This run uses the ASAP7 PDK with modified .lib files. The gates' delay, capacitance and power values were changed, so the results differ from those of the original ASAP7. The other PDK files (.lef, .gds, wire RC) are unchanged.

`config.mk`:
```
export PLATFORM = asap7
export DESIGN_NAME = regfile_sb
export DESIGN_NICKNAME = d
export VERILOG_FILES = /design/src/rtl/regfile_pkg.sv /design/src/rtl/regfile_sb_scoreboard.sv /design/src/rtl/regfile_sb.sv
export SDC_FILE = /design/constraint.sdc
export NUM_CORES = 2
export LEC_CHECK = 0
export ABC_AREA = 1
export BUFFER_PORTS_ARGS = -buffer_cell BUFx2_ASAP7_75t_R
export CORE_AREA = 1 1 64 64.2
export CORNER = WC
export CTS_CLUSTER_DIAMETER = 20
export DETAILED_ROUTE_END_ITERATION = 8
export DIE_AREA = 0 0 65 65.2
export PLACE_DENSITY_LB_ADDON = 0.15
export SLEW_MARGIN = 20
export SYNTH_ARGS = -nofsm -noshare
export SYNTH_HDL_FRONTEND = slang
export SYNTH_HIERARCHICAL = 1
export SYNTH_MINIMUM_KEEP_SIZE = 0
export SYNTH_SLANG_ARGS = --single-unit
export TNS_END_PERCENT = 50
export WC_NLDM_LIB_FILES = /design/modified/asap7sc7p5t_AO_RVT_SS_nldm_211120.lib /design/modified/asap7sc7p5t_INVBUF_RVT_SS_nldm_220122.lib /design/modified/asap7sc7p5t_OA_RVT_SS_nldm_211120.lib /design/modified/asap7sc7p5t_SIMPLE_RVT_SS_nldm_211120.lib /design/modified/asap7sc7p5t_SEQ_RVT_SS_nldm_220123.lib
```
`constraint.sdc`:
```
# times in ps, capacitances in fF
create_clock -name clk -period 5270 [get_ports clk]
set_clock_uncertainty 20 [all_clocks]
set_input_delay 527 -clock clk [delete_from_list [all_inputs] [get_ports clk]]
set_output_delay 527 -clock clk [all_outputs]
set_load 3 [all_outputs]
```
`src/rtl/regfile_pkg.sv`:
```
// regfile_pkg
//   Shared defaults for the decode-stage register file and its scoreboard,
//   plus the helper that derives the register address width from DEPTH.
package regfile_pkg;

  localparam int DEFAULT_WIDTH = 32;
  localparam int DEFAULT_DEPTH = 32;

  // Address width for a given register count. DEPTH must be a power of two
  // and at least 2. The guard keeps a degenerate DEPTH from giving a
  // zero-width address bus.
  function automatic int calc_aw(input int depth);
    return (depth > 1) ? $clog2(depth) : 1;
  endfunction

endpackage : regfile_pkg

```
`src/rtl/regfile_sb_scoreboard.sv`:
```
// reg_scoreboard
//   Pending-write scoreboard for the register file. It keeps one busy bit per
//   register. Issue sets the bit and writeback clears it. The block also
//   produces the WAW-guard ready, the sticky protocol-error flag, and the
//   per-port busy outputs. Those busy outputs already account for a
//   writeback landing in the same cycle.
//
// Ports
//   clk, rst       clock, asynchronous active-high reset
//   we_i           writeback strobe
//   rd_addr_i      writeback register
//   iss_valid_i    request to reserve iss_addr_i
//   iss_addr_i     register to reserve
//   rs_addr_i      read port A register
//   rt_addr_i      read port B register
//   rs_busy_o      port A register has an outstanding producer
//   rt_busy_o      port B register has an outstanding producer
//   iss_ready_o    iss_addr_i may be reserved this cycle
//   err_o          sticky protocol error (rejected issue or orphan writeback)
module reg_scoreboard
  import regfile_pkg::*;
#(
  parameter int DEPTH    = DEFAULT_DEPTH,
  parameter int AW       = calc_aw(DEPTH),
  parameter bit ZERO_REG = 1'b1
) (
  input  logic          clk,
  input  logic          rst,
  input  logic          we_i,
  input  logic [AW-1:0] rd_addr_i,
  input  logic          iss_valid_i,
  input  logic [AW-1:0] iss_addr_i,
  input  logic [AW-1:0] rs_addr_i,
  input  logic [AW-1:0] rt_addr_i,
  output logic          rs_busy_o,
  output logic          rt_busy_o,
  output logic          iss_ready_o,
  output logic          err_o
);

  logic [DEPTH-1:0] busy_q;
  logic [DEPTH-1:0] busy_d;
  logic             err_q;
  logic             err_d;

  function automatic logic is_zero_reg(input logic [AW-1:0] a);
    return ZERO_REG && (a == '0);
  endfunction

  // A writeback landing this cycle releases the producer, so a consumer
  // reading the same register is no longer stalled. The data reaches that
  // consumer through the bypass.
  function automatic logic port_busy(input logic [AW-1:0] a);
    return busy_q[a] && !(we_i && (rd_addr_i == a)) && !is_zero_reg(a);
  endfunction

  assign rs_busy_o = port_busy(rs_addr_i);
  assign rt_busy_o = port_busy(rt_addr_i);

  // WAW guard. A register may be reserved again only once its current
  // producer is gone, or is retiring in this same cycle.
  assign iss_ready_o = is_zero_reg(iss_addr_i) || !busy_q[iss_addr_i] ||
                       (we_i && (rd_addr_i == iss_addr_i));

  genvar gi;
  generate
    for (gi = 0; gi < DEPTH; gi++) begin : g_busy
      if (ZERO_REG && gi == 0) begin : g_zero
        assign busy_d[gi] = 1'b0;
      end else begin : g_live
        logic wb_hit;
        logic iss_hit;
        assign wb_hit  = we_i && (rd_addr_i == AW'(gi));
        assign iss_hit = iss_valid_i && iss_ready_o && (iss_addr_i == AW'(gi));
        // Issue takes priority over writeback. This lets a new producer
        // claim the register in the same cycle that the old one retires.
        assign busy_d[gi] = iss_hit | (busy_q[gi] & ~wb_hit);
      end
    end
  endgenerate

  // Address 0 is never an orphan writeback. With the zero register
  // disabled, r0 can still be written without first being reserved.
  assign err_d = err_q
               | (iss_valid_i && !iss_ready_o)
               | (we_i && (rd_addr_i != '0) && !busy_q[rd_addr_i]);

  always_ff @(posedge clk or posedge rst) begin
    if (rst) begin
      busy_q <= '0;
      err_q  <= 1'b0;
    end else begin
      busy_q <= busy_d;
      err_q  <= err_d;
    end
  end

  assign err_o = err_q;

endmodule : reg_scoreboard

```
`src/rtl/regfile_sb.sv`:
```
// regfile_sb
//   Decode-stage register file with two read ports and one write port.
//   Reads are combinational. A writeback to the register being read in the
//   same cycle is bypassed to the read port. Register 0 can optionally be
//   hardwired to zero. An integrated scoreboard tracks registers that have an
//   outstanding producer. All state clears asynchronously on rst.
//
// Ports
//   clk, rst            clock, asynchronous active-high reset
//   Rs_addr / Rt_addr   read port A / B address
//   Rs_data / Rt_data   read port A / B data (bypassed)
//   Rs_busy / Rt_busy   read port A / B register has an outstanding producer
//   we, Rd_addr, Rd_data   writeback strobe, address, data
//   iss_valid, iss_addr    reserve iss_addr for a new producer
//   iss_ready           iss_addr may be reserved this cycle
//   err                 sticky protocol-error flag
module regfile_sb
  import regfile_pkg::*;
#(
  parameter int WIDTH    = DEFAULT_WIDTH,
  parameter int DEPTH    = DEFAULT_DEPTH,
  parameter int AW       = calc_aw(DEPTH),
  parameter bit ZERO_REG = 1'b1
) (
  input  logic             clk,
  input  logic             rst,
  input  logic [AW-1:0]    Rs_addr,
  input  logic [AW-1:0]    Rt_addr,
  output logic [WIDTH-1:0] Rs_data,
  output logic [WIDTH-1:0] Rt_data,
  output logic             Rs_busy,
  output logic             Rt_busy,
  input  logic             we,
  input  logic [AW-1:0]    Rd_addr,
  input  logic [WIDTH-1:0] Rd_data,
  input  logic             iss_valid,
  input  logic [AW-1:0]    iss_addr,
  output logic             iss_ready,
  output logic             err
);

  logic             wr_en;
  logic [WIDTH-1:0] rf_rd [DEPTH];

  // Writes to the hardwired zero register are dropped everywhere, including
  // the bypass path.
  assign wr_en = we && !(ZERO_REG && (Rd_addr == '0));

  // Storage is flops, not block RAM, because the array must clear
  // asynchronously and feed two combinational read ports.
  genvar gi;
  generate
    for (gi = 0; gi < DEPTH; gi++) begin : g_reg
      if (ZERO_REG && gi == 0) begin : g_zero
        assign rf_rd[gi] = '0;
      end else begin : g_store
        logic [WIDTH-1:0] data_q;
        logic [WIDTH-1:0] data_d;
        assign data_d = (wr_en && (Rd_addr == AW'(gi))) ? Rd_data : data_q;
        always_ff @(posedge clk or posedge rst) begin
          if (rst) begin
            data_q <= '0;
          end else begin
            data_q <= data_d;
          end
        end
        assign rf_rd[gi] = data_q;
      end
    end
  endgenerate

  // Read ports with the writeback bypass. The zero register needs no extra
  // gating here, because rf_rd[0] is constant 0 and wr_en never targets it.
  always_comb begin
    Rs_data = rf_rd[Rs_addr];
    if (wr_en && (Rd_addr == Rs_addr)) begin
      Rs_data = Rd_data;
    end
  end

  always_comb begin
    Rt_data = rf_rd[Rt_addr];
    if (wr_en && (Rd_addr == Rt_addr)) begin
      Rt_data = Rd_data;
    end
  end

  reg_scoreboard #(
    .DEPTH    (DEPTH),
    .AW       (AW),
    .ZERO_REG (ZERO_REG)
  ) u_scoreboard (
    .clk         (clk),
    .rst         (rst),
    .we_i        (we),
    .rd_addr_i   (Rd_addr),
    .iss_valid_i (iss_valid),
    .iss_addr_i  (iss_addr),
    .rs_addr_i   (Rs_addr),
    .rt_addr_i   (Rt_addr),
    .rs_busy_o   (Rs_busy),
    .rt_busy_o   (Rt_busy),
    .iss_ready_o (iss_ready),
    .err_o       (err)
  );

endmodule : regfile_sb

```
`asap7_excerpts/config.mk`:
```
# Some lines of asap7/config.mk
# A value set with ?= is a default, which the design's own settings replace.
export DONT_USE_CELLS          = *x1p*_ASAP7* *xp*_ASAP7*
export DONT_USE_CELLS          += SDF* ICG*
export MIN_ROUTING_LAYER       ?= M2
export MIN_CLK_ROUTING_LAYER   ?= M4
export MAX_ROUTING_LAYER       ?= M7
```
`asap7_excerpts/tech.lef`:
```
# Some lines of asap7/lef/asap7_tech_1x_201209.lef
LAYER M2
  TYPE ROUTING ;
  DIRECTION HORIZONTAL ;
  WIDTH 0.018 ;
  PITCH 0.045 0.036 ;
END M2
LAYER M3
  TYPE ROUTING ;
  DIRECTION VERTICAL ;
  PITCH 0.036 ;
  WIDTH 0.018 ;
END M3
LAYER M4
  TYPE ROUTING ;
  DIRECTION HORIZONTAL ;
  PITCH 0.048 ;
  WIDTH 0.024 ;
END M4
LAYER M5
  TYPE ROUTING ;
  DIRECTION VERTICAL ;
  PITCH 0.048 ;
  WIDTH 0.024 ;
END M5
LAYER M6
  TYPE ROUTING ;
  DIRECTION HORIZONTAL ;
  PITCH 0.064 ;
  WIDTH 0.032 ;
END M6
LAYER M7
  TYPE ROUTING ;
  DIRECTION VERTICAL ;
  PITCH 0.064 ;
  WIDTH 0.032 ;
  TYPE ROUTING ;
  DIRECTION VERTICAL ;
END M7
# Some lines of asap7/lef/asap7sc7p5t_28_R_1x_220121a.lef
SITE asap7sc7p5t
  CLASS CORE ;
  SIZE 0.054 BY 0.270 ;
END asap7sc7p5t
```
`asap7_excerpts/setRC.tcl`:
```
# Some lines of asap7/setRC.tcl
# Resistance in kohm and capacitance in fF, per um of wire. Final timing uses extracted values instead.
set_layer_rc -layer M2 -resistance 4.62311E-02 -capacitance 1.84542E-01
set_layer_rc -layer M3 -resistance 3.63251E-02 -capacitance 1.53955E-01
set_layer_rc -layer M4 -resistance 2.03083E-02 -capacitance 1.89434E-01
set_layer_rc -layer M5 -resistance 1.93005E-02 -capacitance 1.71593E-01
set_layer_rc -layer M6 -resistance 1.18619E-02 -capacitance 1.76146E-01
set_layer_rc -layer M7 -resistance 1.25311E-02 -capacitance 1.47030E-01
set_wire_rc -signal -resistance 3.23151E-02 -capacitance 1.73323E-01
set_wire_rc -clock -resistance 5.13971E-02 -capacitance 1.44549E-01
```
`asap7_excerpts/modified/cells.lib`:
```
/* modified .lib (not the original values) */
/* Excerpt of the modified library that the flow read. It holds, for a selection of cell families,
   the type with the most total area after synthesis. Some cells of the worst setup path after
   synthesis are included. Some of that path's arcs have their delay table, with only the index
   points near the path's slews and loads. Where several tables fit an arc's edges, the slowest sets
   its delay; tables that set no delay on this path are left out. The other tables are samples, cut
   to their first index points. Units and nominal conditions, the same in each file, are given once.
   Other cells, attributes and tables are omitted. */
/* /design/modified/asap7sc7p5t_AO_RVT_SS_nldm_211120.lib (modified) */
library (asap7sc7p5t_AO_RVT_SS_nldm_211120) {
  delay_model : table_lookup;
  capacitive_load_unit (1,ff);
  leakage_power_unit : "1pW";
  time_unit : "1ps";
  voltage_unit : "1V";
  input_threshold_pct_fall : 50;
  input_threshold_pct_rise : 50;
  nom_voltage : 0.63;
  output_threshold_pct_fall : 50;
  output_threshold_pct_rise : 50;
  slew_lower_threshold_pct_fall : 10;
  slew_lower_threshold_pct_rise : 10;
  slew_upper_threshold_pct_fall : 90;
  slew_upper_threshold_pct_rise : 90;
  lu_table_template (delay_template_7x7_x1) {
    variable_1 : input_net_transition;
    variable_2 : total_output_net_capacitance;
  }
  cell (AO21x1_ASAP7_75t_R) {
    area : 0.08748;
    leakage_power () {
      value : 1882.77;
    }
    pin (Y) {
      direction : output;
      function : "(A1 * A2) + (B)";
    }
    pin (A1) {
      direction : input;
      capacitance : 0.607117;
    }
    pin (A2) {
      direction : input;
      capacitance : 0.623337;
    }
    pin (B) {
      direction : input;
      capacitance : 0.624386;
    }
  }
  cell (AOI21x1_ASAP7_75t_R) {
    area : 0.11664;
    pin (Y) {
      direction : output;
      function : "(!A1 * !B) + (!A2 * !B)";
      timing () {
        related_pin : "B";
        timing_sense : negative_unate;
        timing_type : combinational;
        when : "(A1 * !A2)";
        cell_fall (delay_template_7x7_x1) {
          index_1 ("20, 40");
          index_2 ("0.72, 1.44");
          values ( \
            "15.7856, 19.23", \
            "21.2738, 25.8906" \
          );
        }
      }
    }
    pin (A1) {
      direction : input;
      capacitance : 1.21475;
    }
    pin (A2) {
      direction : input;
      capacitance : 1.04472;
    }
    pin (B) {
      direction : input;
      capacitance : 1.25829;
    }
  }
}
/* /design/modified/asap7sc7p5t_INVBUF_RVT_SS_nldm_220122.lib (modified) */
library (asap7sc7p5t_INVBUF_RVT_SS_nldm_211120) {
  lu_table_template (delay_template_7x7_x1) {
    variable_1 : input_net_transition;
    variable_2 : total_output_net_capacitance;
  }
  cell (BUFx2_ASAP7_75t_R) {
    area : 0.0729;
    leakage_power () {
      value : 1320.13;
    }
    pin (Y) {
      direction : output;
      function : "A";
      timing () {
        related_pin : "A";
        timing_sense : positive_unate;
        timing_type : combinational;
        cell_rise (delay_template_7x7_x1) {
          index_1 ("20, 40");
          index_2 ("1.44, 2.88, 5.76, 11.52, 23.04");
          values ( \
            "24.5155, 28.8397, 36.7687, 52.0946, 82.4354", \
            "30.0956, 34.4366, 42.373, 57.6301, 87.9786" \
          );
        }
      }
    }
    pin (A) {
      direction : input;
      capacitance : 0.48624;
    }
  }
  cell (INVx1_ASAP7_75t_R) {
    area : 0.04374;
    leakage_power () {
      value : 777.874;
    }
    pin (Y) {
      direction : output;
      function : "!A";
    }
    pin (A) {
      direction : input;
      capacitance : 0.74082;
    }
  }
  cell (INVx2_ASAP7_75t_R) {
    area : 0.05832;
    pin (Y) {
      direction : output;
      function : "!A";
      timing () {
        related_pin : "A";
        timing_sense : negative_unate;
        timing_type : combinational;
        cell_rise (delay_template_7x7_x1) {
          index_1 ("20, 40");
          index_2 ("2.88, 5.76");
          values ( \
            "16.8682, 24.9418", \
            "22.6573, 31.4631" \
          );
        }
      }
    }
    pin (A) {
      direction : input;
      capacitance : 1.41998;
    }
  }
}
/* /design/modified/asap7sc7p5t_OA_RVT_SS_nldm_211120.lib (modified) */
library (asap7sc7p5t_OA_RVT_SS_nldm_211120) {
  lu_table_template (delay_template_7x7_x1) {
    variable_1 : input_net_transition;
    variable_2 : total_output_net_capacitance;
  }
  power_lut_template (power_template_7x7_x1) {
    variable_1 : input_transition_time;
    variable_2 : total_output_net_capacitance;
  }
  cell (OAI21x1_ASAP7_75t_R) {
    area : 0.11664;
    leakage_power () {
      value : 1298.26;
    }
    pin (Y) {
      direction : output;
      function : "(!A1 * !A2) + (!B)";
      timing () {
        related_pin : "A2";
        timing_sense : negative_unate;
        timing_type : combinational;
        cell_fall (delay_template_7x7_x1) {
          index_1 ("10, 20, 40, 80");
          index_2 ("0.72, 1.44");
          values ( \
            "9.63916, 12.135", \
            "11.638, 14.235", \
            "14.7307, 17.7287", \
            "19.2148, 23.1194" \
          );
        }
      }
      internal_power () {
        related_pin : "B";
        when : "(!A1 * A2)";
        rise_power (power_template_7x7_x1) {
          index_1 ("5, 10, 20");
          index_2 ("0.72, 1.44");
          values ( \
            "0.281138, 0.284656", \
            "0.276141, 0.279651", \
            "0.269402, 0.27413" \
          );
        }
      }
    }
    pin (A1) {
      direction : input;
      capacitance : 1.23389;
    }
    pin (A2) {
      direction : input;
      capacitance : 1.04924;
    }
    pin (B) {
      direction : input;
      capacitance : 1.40107;
    }
  }
}
/* /design/modified/asap7sc7p5t_SIMPLE_RVT_SS_nldm_211120.lib (modified) */
library (asap7sc7p5t_SIMPLE_RVT_SS_nldm_211120) {
  lu_table_template (delay_template_7x7_x1) {
    variable_1 : input_net_transition;
    variable_2 : total_output_net_capacitance;
  }
  power_lut_template (power_template_7x7_x1) {
    variable_1 : input_transition_time;
    variable_2 : total_output_net_capacitance;
  }
  cell (AND2x2_ASAP7_75t_R) {
    area : 0.08748;
    leakage_power () {
      value : 2281.04;
    }
    pin (Y) {
      direction : output;
      function : "(A * B)";
      timing () {
        related_pin : "A";
        timing_sense : positive_unate;
        timing_type : combinational;
        cell_rise (delay_template_7x7_x1) {
          index_1 ("5, 10, 20");
          index_2 ("1.44, 2.88");
          values ( \
            "24.9318, 29.9309", \
            "26.1882, 31.1848", \
            "28.4962, 33.4773" \
          );
        }
      }
    }
    pin (A) {
      direction : input;
      capacitance : 0.563845;
    }
    pin (B) {
      direction : input;
      capacitance : 0.617889;
    }
  }
  cell (NAND2x1_ASAP7_75t_R) {
    area : 0.08748;
    leakage_power () {
      value : 958.706;
    }
    pin (Y) {
      direction : output;
      function : "(!A) + (!B)";
      timing () {
        related_pin : "A";
        timing_sense : negative_unate;
        timing_type : combinational;
        cell_rise (delay_template_7x7_x1) {
          index_1 ("5, 10");
          index_2 ("0.72, 1.44, 2.88");
          values ( \
            "13.1337, 17.2982, 25.4518", \
            "14.5763, 18.7766, 26.964" \
          );
        }
      }
      internal_power () {
        related_pin : "B";
        rise_power (power_template_7x7_x1) {
          index_1 ("5, 10");
          index_2 ("0.72, 1.44");
          values ( \
            "0.170317, 0.175645", \
            "0.163323, 0.169993" \
          );
        }
      }
    }
    pin (A) {
      direction : input;
      capacitance : 1.01739;
    }
    pin (B) {
      direction : input;
      capacitance : 1.01689;
    }
  }
  cell (NOR2x1_ASAP7_75t_R) {
    area : 0.08748;
    leakage_power () {
      value : 1514.83;
    }
    pin (Y) {
      direction : output;
      function : "(!A * !B)";
      timing () {
        related_pin : "A";
        timing_sense : negative_unate;
        timing_type : combinational;
        cell_rise (delay_template_7x7_x1) {
          index_1 ("20, 40");
          index_2 ("0.72, 1.44");
          values ( \
            "22.6347, 28.4398", \
            "27.4237, 34.3275" \
          );
        }
      }
    }
    pin (A) {
      direction : input;
      capacitance : 1.14705;
    }
    pin (B) {
      direction : input;
      capacitance : 1.1659;
    }
  }
  cell (OR3x1_ASAP7_75t_R) {
    area : 0.08748;
    leakage_power () {
      value : 901.305;
    }
    pin (Y) {
      direction : output;
      function : "(A) + (B) + (C)";
      timing () {
        related_pin : "A";
        timing_sense : positive_unate;
        timing_type : combinational;
        cell_rise (delay_template_7x7_x1) {
          index_1 ("5, 10, 20");
          index_2 ("0.72, 1.44");
          values ( \
            "23.6785, 29.6771", \
            "25.8251, 31.8532", \
            "30.106, 36.1021" \
          );
        }
      }
    }
    pin (A) {
      direction : input;
      capacitance : 0.571146;
    }
    pin (B) {
      direction : input;
      capacitance : 0.531339;
    }
    pin (C) {
      direction : input;
      capacitance : 0.531881;
    }
  }
  cell (TIEHIx1_ASAP7_75t_R) {
    area : 0.04374;
    leakage_power () {
      value : 0.84639;
    }
    pin (H) {
      direction : output;
      function : "1";
    }
  }
  cell (XNOR2x2_ASAP7_75t_R) {
    area : 0.16038;
    leakage_power () {
      value : 2656.77;
    }
    pin (Y) {
      direction : output;
      function : "(A * B) + (!A * !B)";
      timing () {
        related_pin : "A";
        timing_sense : positive_unate;
        timing_type : combinational;
        when : "B";
        cell_rise (delay_template_7x7_x1) {
          index_1 ("5, 10, 20");
          index_2 ("1.44, 2.88");
          values ( \
            "28.3588, 33.5924", \
            "29.5357, 34.7712", \
            "31.8553, 37.0812" \
          );
        }
      }
    }
    pin (A) {
      direction : input;
      capacitance : 1.17285;
    }
    pin (B) {
      direction : input;
      capacitance : 1.11643;
    }
  }
}
/* /design/modified/asap7sc7p5t_SEQ_RVT_SS_nldm_220123.lib (modified) */
library (asap7sc7p5t_SEQ_RVT_SS_nldm_220123) {
  lu_table_template (delay_template_7x7) {
    variable_1 : input_net_transition;
    variable_2 : total_output_net_capacitance;
  }
  power_lut_template (passive_power_template_7x1) {
    variable_1 : input_transition_time;
  }
  cell (DFFASRHQNx1_ASAP7_75t_R) {
    area : 0.37908;
    leakage_power () {
      value : 2322.55;
    }
    pin (QN) {
      direction : output;
      function : "IQN";
      timing () {
        related_pin : "CLK";
        timing_sense : non_unate;
        timing_type : rising_edge;
        cell_rise (delay_template_7x7) {
          index_1 ("5, 10");
          index_2 ("0.72, 1.44");
          values ( \
            "72.3947, 80.2002", \
            "74.163, 81.9827" \
          );
        }
      }
    }
    pin (CLK) {
      direction : input;
      capacitance : 0.460021;
      internal_power () {
        when : "(!D * !RESETN * !SETN * !QN)";
        rise_power (passive_power_template_7x1) {
          index_1 ("5, 10, 20");
          values ( \
            "0.220759, 0.219124, 0.216534" \
          );
        }
      }
    }
    pin (D) {
      direction : input;
      capacitance : 0.55948;
    }
    pin (RESETN) {
      direction : input;
      capacitance : 0.746267;
    }
    pin (SETN) {
      direction : input;
      capacitance : 1.08799;
    }
    ff (IQN,IQNN) {
      clear : "!SETN";
      clocked_on : "CLK";
      next_state : "!D";
      preset : "!RESETN";
    }
  }
}
```
(results with the modified .lib)
; ---- Use of the excerpt's cells after synthesis
[synth_cell_usage]
columns = cell, n, total_area_um2
row1 = DFFASRHQNx1, 1024, 388.178
row2 = OAI21x1, 1442, 168.195
row3 = NAND2x1, 1091, 95.441
row4 = AND2x2, 623, 54.500
row5 = NOR2x1, 487, 42.603
row6 = BUFx2, 570, 41.553
row7 = AO21x1, 454, 39.716
row8 = INVx1, 788, 34.467
row9 = AOI21x1, 69, 8.048
row10 = OR3x1, 48, 4.199
row11 = XNOR2x2, 25, 4.010
row12 = INVx2, 8, 0.467
row13 = TIEHIx1, 2, 0.087
row14 = other types (24), 1842, 224.619
row15 = all cells, 8473, 1106.083

; ---- Cell delays on the worst setup path before layout
; Ideal clock, no wire load.
[synth_path_start]
kind = input port to output port
port_arrival_ps = 527.0
[synth_path_arcs]
columns = cell, arc, edges, input_slew_ps, output_load_fF, cell_delay_ps
row1 = BUFx3, A->Y, fall->fall, 0.0, 6.31, 27.2
row2 = INVx2, A->Y, fall->rise, 23.1, 3.89, 20.6
row3 = BUFx2, A->Y, rise->rise, 28.1, 5.02, 37.0
row4 = BUFx3, A->Y, rise->rise, 33.9, 5.33, 33.8
row5 = BUFx2, A->Y, rise->rise, 26.0, 11.04, 52.5
row6 = OAI21x1, A2->Y, rise->fall, 68.3, 1.05, 19.6
row7 = OAI21x1, A2->Y, fall->rise, 21.0, 1.26, 17.6
row8 = AOI21x1, B->Y, rise->fall, 24.1, 1.15, 19.1
row9 = NOR2x1, A->Y, fall->rise, 26.4, 1.05, 27.0
row10 = OAI21x1, A2->Y, rise->fall, 32.0, 1.22, 15.5
row11 = OAI21x1, A1->Y, fall->rise, 23.6, 3.00, 27.6
[synth_capture]
t_arrival_ps = 824.5
required_ps = 4723.0
setup_slack_ps = 3898.5

(results with the modified .lib)
==> results.md <==
- Worst Setup Slack, final: 3477 ps
- Avg Inst Size Synth: 0.131 um2
- Yosys top cell by area: DFFASRHQNx1
- I/O pins: 124
- CP Cell Sequence: BUFx8 > INVx6 > BUFx3 > BUFx3 > BUFx6f > AND2x2 > OAI21x1 > AOI21x1 > NOR2x1 > OAI21x1 > OAI21x1 > BUFx2
- Sequential fraction of the synthesis area: 0.351
- Final hold vios: 0
- Cell mode on critical path: OAI21x1
- TritonCTS buffer count: 73
- Leakage: 8150 nW
- Detail Route M3 WL: 19.6 mm
- CP Data Arrival Time: 1246 ps
- Slew margin rel.: 0.189
- CTS tree: done
- Gr ovfl total: 0
- DP Cell Count: 9,767
- M2 WL: 15.2 mm
- GRT Total Usage: 0.105
- Final min period: 1793 ps
- First-pass GRT wire length: 52.4 mm
- Via Count: 83,400
- Achievable Freq: 0.558 GHz
- Final wirelength: 38.3 mm
- Clock Tree Buf Depth: 3
- Worst Path Class, Setup: input port to output port
- Least-Margin Pin Slew: 259 ps
- Die H: 65.2 um
- Ant. Diodes: 0
- Drt drc: 0
- Slowest stage delay, CP: 114 ps
- Starting Density: 0.279
- Top cells by area, synth: DFFASRHQNx1 (35%), OAI21x1 (15%), NAND2x1 (8.6%), NAND3x1 (6.3%), OA21x2 (5.7%)
- CP Launch Type: input port
- CTS Hold Bufs: 0
- Max-cap violations: 0
- Clock Pin Slew Worst Setup and Hold Paths: 17 ps
- # setup viols final: 0
- Syn. warnings: 33
- Row count: 233
- CP delay by family, top: buffers and inverters
- H-tree Lvls: 3
- Clk root buf: BUFx16f
- Worst Path Buf+Inv: 6
- Max VDD drop: 0.000506 V
- Syn-to-layout area delta: 7.02%
- 1st-pass router iterations: 5
- RSZ-0062 raised after global routing: false
- DR iter-0 viols: 1,455
- RD Place Congestion: 0.570
- Share of the synthesized area in the top cell type: 0.351
- Drt wl/cell: 3.86 um
- Core area: 3960 um2
- Nets: 9,203
- Syn Inst Count: 8,473
- Clock latency on the worst-skew pair: 113 ps
- Slowest CP cell: BUFx3
- Pre-CTS WS: 3501 ps
- M4 routed WL: 2.73 mm
- Resize count post-CTS: 0
- Fin crit share: 0.340
- Critical Path End Type: output port
- PortBufs: 123
- Post-route setup TNS: 0 ps
- Antenna Violating Nets Remaining: 0
- Post-CTS Repair Setup Buffers: 0
- Distinct cell type count after synthesis: 37
- Share of cells above drive strength 1: 0.216
- Clock sink count: 1,024
- Slew Viols, Final: 0
- Drt via density: 8.42
- Largest net degree at the start of global routing: 76
- Status: finished, final reports clean
- Fin cells: 9,903
- Vias in the first global route: 70,600
- Die area: 4240 um2
- Yosys reg bits: 1,024
- Post-DP HPWL: 23.5 mm
- Power Density: 673 nW/um2
- Hold crit path type: register to register
- Netlist area before placement: 1110 um2
- Crit Path Max Fanout: 61
- Worst Path Required: 4723 ps
- Die width: 65 um
==> layout by cell type (no fill, tap or decap), types with 11 or more instances in the layout <==
cell type    count
AND2x2         623
XNOR2x2         25
DFFASRHQNx1   1024
OR3x1           48
BUFx3          171
TIEHIx1       1024
AO21x1         454
INVx2           20
NAND3x1        434
BUFx2          123
BUFx12f         12
INVx4           11
AOI21x1         69
OA211x2        131
AND5x1          14
NAND2x1       1091
OAI21x1       1442
BUFx24          75
BUFx6f          88
NOR2x1         487
AND3x1         134
INVx1          776
OAI22x1        218
AO21x2          29
OA21x2         615
BUFx4f          14
==> logic make-up after synthesis <==
kind of cell | after synthesis | synth area share
AO/OA/AOI/OAI | 2962 | 0.298
XOR/XNOR | 25 | 0.00362
AND/OR/NAND/NOR | 2849 | 0.255
other | 2 | 0.0000791
buffers and inverters | 1611 | 0.0924
flip-flops | 1024 | 0.351
==> synthesized netlist by cell type, drive strengths merged <==
cell / n
NOR2: 491
TIEHI: 2
OR3: 48
AND3: 134
OR2: 5
OA21: 615
OA211: 131
AO21: 483
DFFASRHQN: 1024
BUF: 809
AND4: 1
OA22: 2
AOI21: 69
AND5: 14
NAND3: 435
NAND2: 1098
OA31: 1
INV: 802
XNOR2: 25
AND2: 623
OAI21: 1442
OA221: 1
OAI22: 218
==> through the flow <==
| step | power (mW) | cell area [um2] | util | hold slack [ps] |
|---|---|---|---|---|
| 6_report | 0.796 | 1180 | 0.299 | 75.7 |
| 5_1_grt | 0.819 | 1180 | 0.299 | 77.3 |
| 4_1_cts | 0.798 | 1180 | 0.298 | 75.6 |
| 3_5_place_dp | 0.516 | 1140 | 0.288 | 74.6 |
| 3_3_place_gp | 0.515 | 1140 | 0.288 | 74.9 |
| 2_1_floorplan | 0.495 | 1150 | - | 72.7 |
==> area by class of cell <==
cell class                 instances  area (um2)
fill                           18300        2780
multi-input combinational       5836         616
sequential                      1024         388
tie                             1024        44.8
timing repair buffer             386        39.1
clock buffer                     108        37.8
inverter                         802        36.1
tap                              701        20.4
clock inverter                    22        1.57
==> power by group <==
| group | internal (mW) | total, mW | switching (mW) | leakage [nW] |
|---|---|---|---|---|
| clock | 0.204 | 0.281 | 0.0765 | 610 |
| sequential | 0.219 | 0.262 | 0.0414 | 1450 |
| combinational | 0.116 | 0.253 | 0.131 | 6090 |
==> path summary, 6_finish.rpt <==
path,end,slack (ps),depth (start not counted),startpoint
worst max-delay path,Rs_data[16],3477,12,Rs_addr[0]
worst min-delay path,g_reg[11].g_store.data_q[31],76,2,g_reg[11].g_store.data_q[31]
worst max register to register,u_scoreboard/busy_q[21],4821,8,u_scoreboard/busy_q[30]
worst min register to register,g_reg[11].g_store.data_q[31],76,2,g_reg[11].g_store.data_q[31]
max in group asynchronous,g_reg[20].g_store.data_q[22],4337,6,rst
min in group asynchronous,u_scoreboard/err_o,406,2,rst
==> registers in the layout, summed over array words and instances (netlist names) <==
name,cells
g.g_store.data_q,992
u_scoreboard/busy_q,31
u_scoreboard/err_o,1
==> routing by layer <==
metal	up-vias	global-route usage	share of wire
M1	28200	-	-
M2	50500	0.245	0.40
M3	4372	0.227	0.51
M4	381	0.0193	0.071
M5	8	0.0128	0.018
M6	2	0.00108	0.0011
M7	-	0	0
==> tightest hold or removal path: cells and delay by family, from the launching register on <==
| family | cells | cell delay [ps] |
|---|---|---|
| AND/OR/NAND/NOR | 1 | 15 |
| flip-flops | 1 | 83 |
| AO/OA/AOI/OAI | 1 | 19 |
(Power assumes the default switching activity.)
